===== config.mk =====
export PLATFORM = ihp-sg13g2
export DESIGN_NAME = pipe_ir_chain
export DESIGN_NICKNAME = d
export VERILOG_FILES = /design/src/rtl/pipe_ir_chain_pkg.sv /design/src/rtl/pipe_hazard_det.sv /design/src/rtl/pipe_ir_chain.sv
export SDC_FILE = /design/constraint.sdc
export NUM_CORES = 1
export LEC_CHECK = 0
export ABC_AREA = 1
export BUFFER_PORTS_ARGS = -buffer_cell sg13g2_buf_2
export CAP_MARGIN = 20
export CELL_PAD_IN_SITES_DETAIL_PLACEMENT = 0
export CELL_PAD_IN_SITES_GLOBAL_PLACEMENT = 1
export CORE_MARGIN = 18
export CORE_UTILIZATION = 38
export DETAILED_ROUTE_END_ITERATION = 10
export PLACE_DENSITY_LB_ADDON = 0.1
export RECOVER_POWER = 50
export SLEW_MARGIN = 20
export SYNTH_ARGS = -nofsm -noshare
export SYNTH_HDL_FRONTEND = slang
export SYNTH_SLANG_ARGS = --single-unit

===== constraint.sdc =====
create_clock -name clk -period 1 [get_ports clk]
set_input_delay 0.1 -clock clk [delete_from_list [all_inputs] [get_ports clk]]
set_output_delay 0.1 -clock clk [all_outputs]
set_load 0.05 [all_outputs]

===== src/rtl/pipe_ir_chain_pkg.sv =====
// Shared constants, field helpers and edge-action encoding for the
// instruction-register chain and its hazard detector.
package pipe_ir_chain_pkg;

    localparam int unsigned XLEN = 32;

    typedef logic [XLEN-1:0] iword_t;

    localparam logic [5:0] LOAD_OP  = 6'h12;
    localparam iword_t     NOP_WORD = 32'h0000_0000;

    localparam int OP_HI = 31;
    localparam int OP_LO = 26;
    localparam int RS_HI = 25;
    localparam int RS_LO = 21;
    localparam int RT_HI = 20;
    localparam int RT_LO = 16;

    // Bit positions inside stage_vld = {mw, em, ie, ii}.
    localparam int II = 0;
    localparam int IE = 1;
    localparam int EM = 2;
    localparam int MW = 3;

    typedef enum logic [1:0] {
        ACT_NORMAL,
        ACT_STALL,
        ACT_FLUSH,
        ACT_HOLD
    } stage_act_e;

    function automatic logic [5:0] op_of(input iword_t w);
        return w[OP_HI:OP_LO];
    endfunction

    function automatic logic [4:0] rs_of(input iword_t w);
        return w[RS_HI:RS_LO];
    endfunction

    function automatic logic [4:0] rt_of(input iword_t w);
        return w[RT_HI:RT_LO];
    endfunction

    function automatic logic [15:0] sat_inc16(input logic [15:0] v);
        return (v == 16'hFFFF) ? v : v + 16'd1;
    endfunction

endpackage


===== src/rtl/pipe_hazard_det.sv =====
// Combinational load-use detector: a valid load in ID/EX whose non-zero rt
// feeds a valid instruction in IF/ID. Suppressed by branch flush and hold.
module pipe_hazard_det
    import pipe_ir_chain_pkg::*;
(
    input  logic [31:0] ii_word,
    input  logic [31:0] ie_word,
    input  logic        ii_vld,
    input  logic        ie_vld,
    input  logic        branch_taken,
    input  logic        hold,
    output logic        stall
);

    logic       ie_is_load;
    logic [4:0] ie_rt;
    logic       rt_match;
    logic       unused_bits;

    assign ie_is_load = (op_of(ie_word) == LOAD_OP);
    assign ie_rt      = rt_of(ie_word);
    assign rt_match   = (ie_rt == rs_of(ii_word)) | (ie_rt == rt_of(ii_word));

    // A squashed or frozen pair never requests a bubble.
    assign stall = ie_vld & ie_is_load & (ie_rt != 5'd0) & ii_vld & rt_match
                 & ~branch_taken & ~hold;

    // Only opcode/register fields take part in detection.
    assign unused_bits = ^{ii_word[OP_HI:OP_LO], ii_word[RT_LO-1:0],
                           ie_word[RS_HI:RS_LO], ie_word[RT_LO-1:0]};

endmodule


===== src/rtl/pipe_ir_chain.sv =====
// IF/ID -> ID/EX -> EX/MEM -> MEM/WB instruction-register chain with
// load-use bubbles, branch squash and global hold. Optional PIPE_STATS_EN
// adds saturating stall/flush counters.
module pipe_ir_chain
    import pipe_ir_chain_pkg::*;
(
    input  logic        clk,
    input  logic        rst,
    input  logic [31:0] instr_in,
    input  logic        branch_taken,
    input  logic        hold,
    output logic [31:0] iiO,
    output logic [31:0] ieO,
    output logic [31:0] emO,
    output logic [31:0] mwO,
    output logic [3:0]  stage_vld,
    output logic        stall,
    output logic        pc_we
`ifdef PIPE_STATS_EN
    ,
    output logic [15:0] stall_cnt,
    output logic [15:0] flush_cnt
`endif
);

    iword_t     ii_q, ie_q, em_q, mw_q;
    logic [3:0] vld_q;
    stage_act_e act;

    pipe_hazard_det u_hazard (
        .ii_word      (ii_q),
        .ie_word      (ie_q),
        .ii_vld       (vld_q[II]),
        .ie_vld       (vld_q[IE]),
        .branch_taken (branch_taken),
        .hold         (hold),
        .stall        (stall)
    );

    assign pc_we = ~hold & ~stall;

    // NOTE: act gets its default before any branch so no path leaves it
    // unassigned; otherwise synthesis would infer a latch.
    always_comb begin
        act = ACT_NORMAL;
        if (hold)
            act = ACT_HOLD;
        else if (branch_taken)
            act = ACT_FLUSH;
        else if (stall)
            act = ACT_STALL;
    end

    // NOTE: sequential state uses non-blocking assignments so every stage
    // samples the pre-edge value of its upstream neighbour.
    always_ff @(posedge clk) begin
        if (rst) begin
            ii_q  <= NOP_WORD;
            ie_q  <= NOP_WORD;
            em_q  <= NOP_WORD;
            mw_q  <= NOP_WORD;
            vld_q <= 4'b0000;
        end else begin
            case (act)
                ACT_HOLD: begin
                    ii_q  <= ii_q;
                    ie_q  <= ie_q;
                    em_q  <= em_q;
                    mw_q  <= mw_q;
                    vld_q <= vld_q;
                end
                ACT_FLUSH: begin
                    ii_q      <= NOP_WORD;
                    ie_q      <= NOP_WORD;
                    em_q      <= ie_q;
                    mw_q      <= em_q;
                    vld_q[II] <= 1'b0;
                    vld_q[IE] <= 1'b0;
                    vld_q[EM] <= vld_q[IE];
                    vld_q[MW] <= vld_q[EM];
                end
                ACT_STALL: begin
                    // IF/ID keeps the dependent instruction; the bubble
                    // in ID/EX clears the hazard on the next cycle.
                    ii_q      <= ii_q;
                    ie_q      <= NOP_WORD;
                    em_q      <= ie_q;
                    mw_q      <= em_q;
                    vld_q[II] <= vld_q[II];
                    vld_q[IE] <= 1'b0;
                    vld_q[EM] <= vld_q[IE];
                    vld_q[MW] <= vld_q[EM];
                end
                default: begin
                    ii_q      <= instr_in;
                    ie_q      <= ii_q;
                    em_q      <= ie_q;
                    mw_q      <= em_q;
                    vld_q[II] <= 1'b1;
                    vld_q[IE] <= vld_q[II];
                    vld_q[EM] <= vld_q[IE];
                    vld_q[MW] <= vld_q[EM];
                end
            endcase
        end
    end

    assign iiO       = ii_q;
    assign ieO       = ie_q;
    assign emO       = em_q;
    assign mwO       = mw_q;
    assign stage_vld = vld_q;

`ifdef PIPE_STATS_EN
    logic [15:0] stall_cnt_q, flush_cnt_q;

    always_ff @(posedge clk) begin
        if (rst) begin
            stall_cnt_q <= 16'd0;
            flush_cnt_q <= 16'd0;
        end else begin
            if (stall)
                stall_cnt_q <= sat_inc16(stall_cnt_q);
            if (branch_taken && !hold)
                flush_cnt_q <= sat_inc16(flush_cnt_q);
        end
    end

    assign stall_cnt = stall_cnt_q;
    assign flush_cnt = flush_cnt_q;
`endif

endmodule


==> impl_results.md <==
- Status: complete, but fails checks
- Failing checks: max-fanout violations, negative setup slack
- Placer Congestion: 0.566
- CTS Sinks: 132
- WHS: 10.3 ps
- GR Overflow Total: 0
- RSZ-0062 raised after global routing: true
- Sequential cell area fraction in the yosys report: 0.585
- Setup ws final: -392 ps
- Relative slew margins: 0.906
- Final slew viol count: 0
- R2R Path End: ieO[24]
- Crit Path Max Fanout: 5
- ANT cells: 0
- Pin count of the biggest net entering global routing: 17
- ANT nets after route: 0
- P_leak: 831 nW
- Via density: 5.03
- Clk pin slew, worst setup/hold paths: 30 ps
- Root buffer cell: buf_8
- Worst reg2reg path depth: 12
- Vias in the first global route: 6075
- Synth unique cells: 22
- Setup TNS: -16930 ps
- Cell Area, Synth: 11100 um^2
- Starting Density: 0.391
- DRT iter0 DRCs: 234
- CP Class: reg -> out
- Area grow syn2layout: 51.5%
- Pre-CTS setup slack: -193 ps
- Crit path to: stall
- Fmax: 0.719 GHz
- Gr usage total: 0.0859
- CP Capture Type: output pin
- Worst EP required: 900 ps
- Row cnt: 44
- Detailed-route DRC error count: 0
- Final Hold Fails: 0
- CTS tree: built
- Number of buffers created by CTS: 49
- DIE AREA: 42700 um^2
- Cells after synthesis: 658
- Worst Clk Skew: 8.16 ps
- Wire length of the first global-routing pass: 41.5 mm
- Worst setup SP type: flip-flop
- Critical path launch point: ieO[16]
- Synthesized flop and latch total: 132
- Most frequent cells in the layout: 144 x buf_2, 136 x buf_1, 132 x tiehi
- Commonest non-fill, non-tap cell in the layout: buf_2
- Syn. warnings: 1
- Vias: 5637
- Worst Hold Class: in -> reg
- Die H: 207 um
- Least-Margin Pin Slew: 235 ps
- CP arrival: 1290 ps
- Final setup viols: 68
- Antenna violations before repair: 0
- Final Total Pwr: 15.6 mW
- H-Tree Level Count: 5
- Port bufs: 169
- Worst-Skew Late Latency: 370 ps
- Number of max-cap violations: 0
- Io pins: 170
- Post-DP HPWL: 21.4 mm
- PwrDens: 933 nW/um^2
- Layout net count: 1151
- Max VDD drop: 19.0 mV
- WL final: 27.6 mm
- Die W: 207 um
- Post-route clock period utilization: 1.39
- CORE AREA: 28300 um^2
- Share of post-route cells with drive strength above 1: 0.259
- TritonRoute pass-1 iters: 5
- R2R Setup Slk: -310 ps
- DR WL/cell: 24.6 um
- Syn Area/Cell: 16.8 um^2
- Clk buf depth: 3
- Max-fanout violation count: 1
- Final min period: 1390 ps
- Tapcells inserted: 0
- RR Startpoint: ieO[16]
report_power, final:
part | internal [mW] | switching [mW] | total [mW]
Combinational | 0.474 | 0.899 | 1.37
Clock | 4.78 | 1.93 | 6.71
Sequential | 7.44 | 0.0967 | 7.54
metal layers:
layer / global-route usage / routed length, um / up-vias
Metal5: 0 / 0 / -
Metal3: 0.150 / 13000 / 72
Metal2: 0.196 / 14200 / 2475
Metal1: - / - / 3090
Metal4: 0.00271 / 388 / 0
synthesized netlist by cell type (all sizes together):
library cell,n,area [um^2]
and2,1,9.07
nand2,76,559
xor2,3,43.5
a21oi,132,1200
inv,40,221
nor2,7,54.4
xnor2,7,102
buf,60,575
dfrbpq,132,6470
tiehi,1,7.26
nor3,2,25.4
o21ai,65,590
nor2b,65,593
nand3,67,608
how the worst min path moves through the flow:
stage	cells past startpoint	start	to	slack [ps]
2_1_floorplan	3	branch_taken	stage_vld[1]	240
5_1_grt	4	instr_in[24]	iiO[24]	3
3_5_place_dp	2	stage_vld[3]	stage_vld[3]	290
6_report	4	instr_in[29]	iiO[29]	10
3_3_place_gp	2	stage_vld[3]	stage_vld[3]	290
4_1_cts	4	instr_in[24]	iiO[24]	0.3
worst max-delay path, stage by stage (launching register included):
cell and delay (ps):
dfrbpq_2 210, xnor2_1 110, nand2_1 90, nor2_2 70, nand2_2 50, nand2_2 40, nand2_2 80, buf_8 100
buf_16 70, inv_8 20, buf_16 70
cell families (layout without fill, tap and decap cells):
logic type,count (synthesis),count (layout),synth area share
and+or+nand+nor,218,218,0.167
AOI/OAI and AO/OA,197,197,0.162
DFF,132,132,0.585
buffers and inverters,100,431,0.0721
xor gates and xnor gates,10,10,0.0131
other,1,132,0.000657
cell type report:
cell class | count | area, um^2
flip-flops and latches | 132 | 6500
repair buffers | 335 | 3550
inverters | 40 | 245
clock inverters | 4 | 21.8
tie cells | 132 | 958
fillers | 1568 | 11500
multi-input cells | 425 | 3940
clock buffers | 52 | 1530
what timing repair did:
| item | CTS | global route |
|---|---|---|
| endpoints found under the setup margin | 67 | 73 |
| pin swaps | 12 | 19 |
| hold buffers | 24 | 1 |
| setup buffers | 17 | 5 |
| endpoints found under the hold margin | 24 | 1 |
| resized for setup | 61 | 46 |
metrics by stage:
stage / instances / area (um^2) / util
2_1_floorplan: 789 / 12200 / -
3_3_place_gp: 1023 / 14100 / 0.499
3_5_place_dp: 1024 / 14100 / 0.499
4_1_cts: 1117 / 16600 / 0.587
5_1_grt: 1120 / 16700 / 0.592
6_report: 1120 / 16700 / 0.592
registers in the layout, summed over array words and instances (netlist names):
register,cells
emO,32
ieO,32
iiO,32
mwO,32
stage_vld,4
Power figures use the tool's default switching activity.
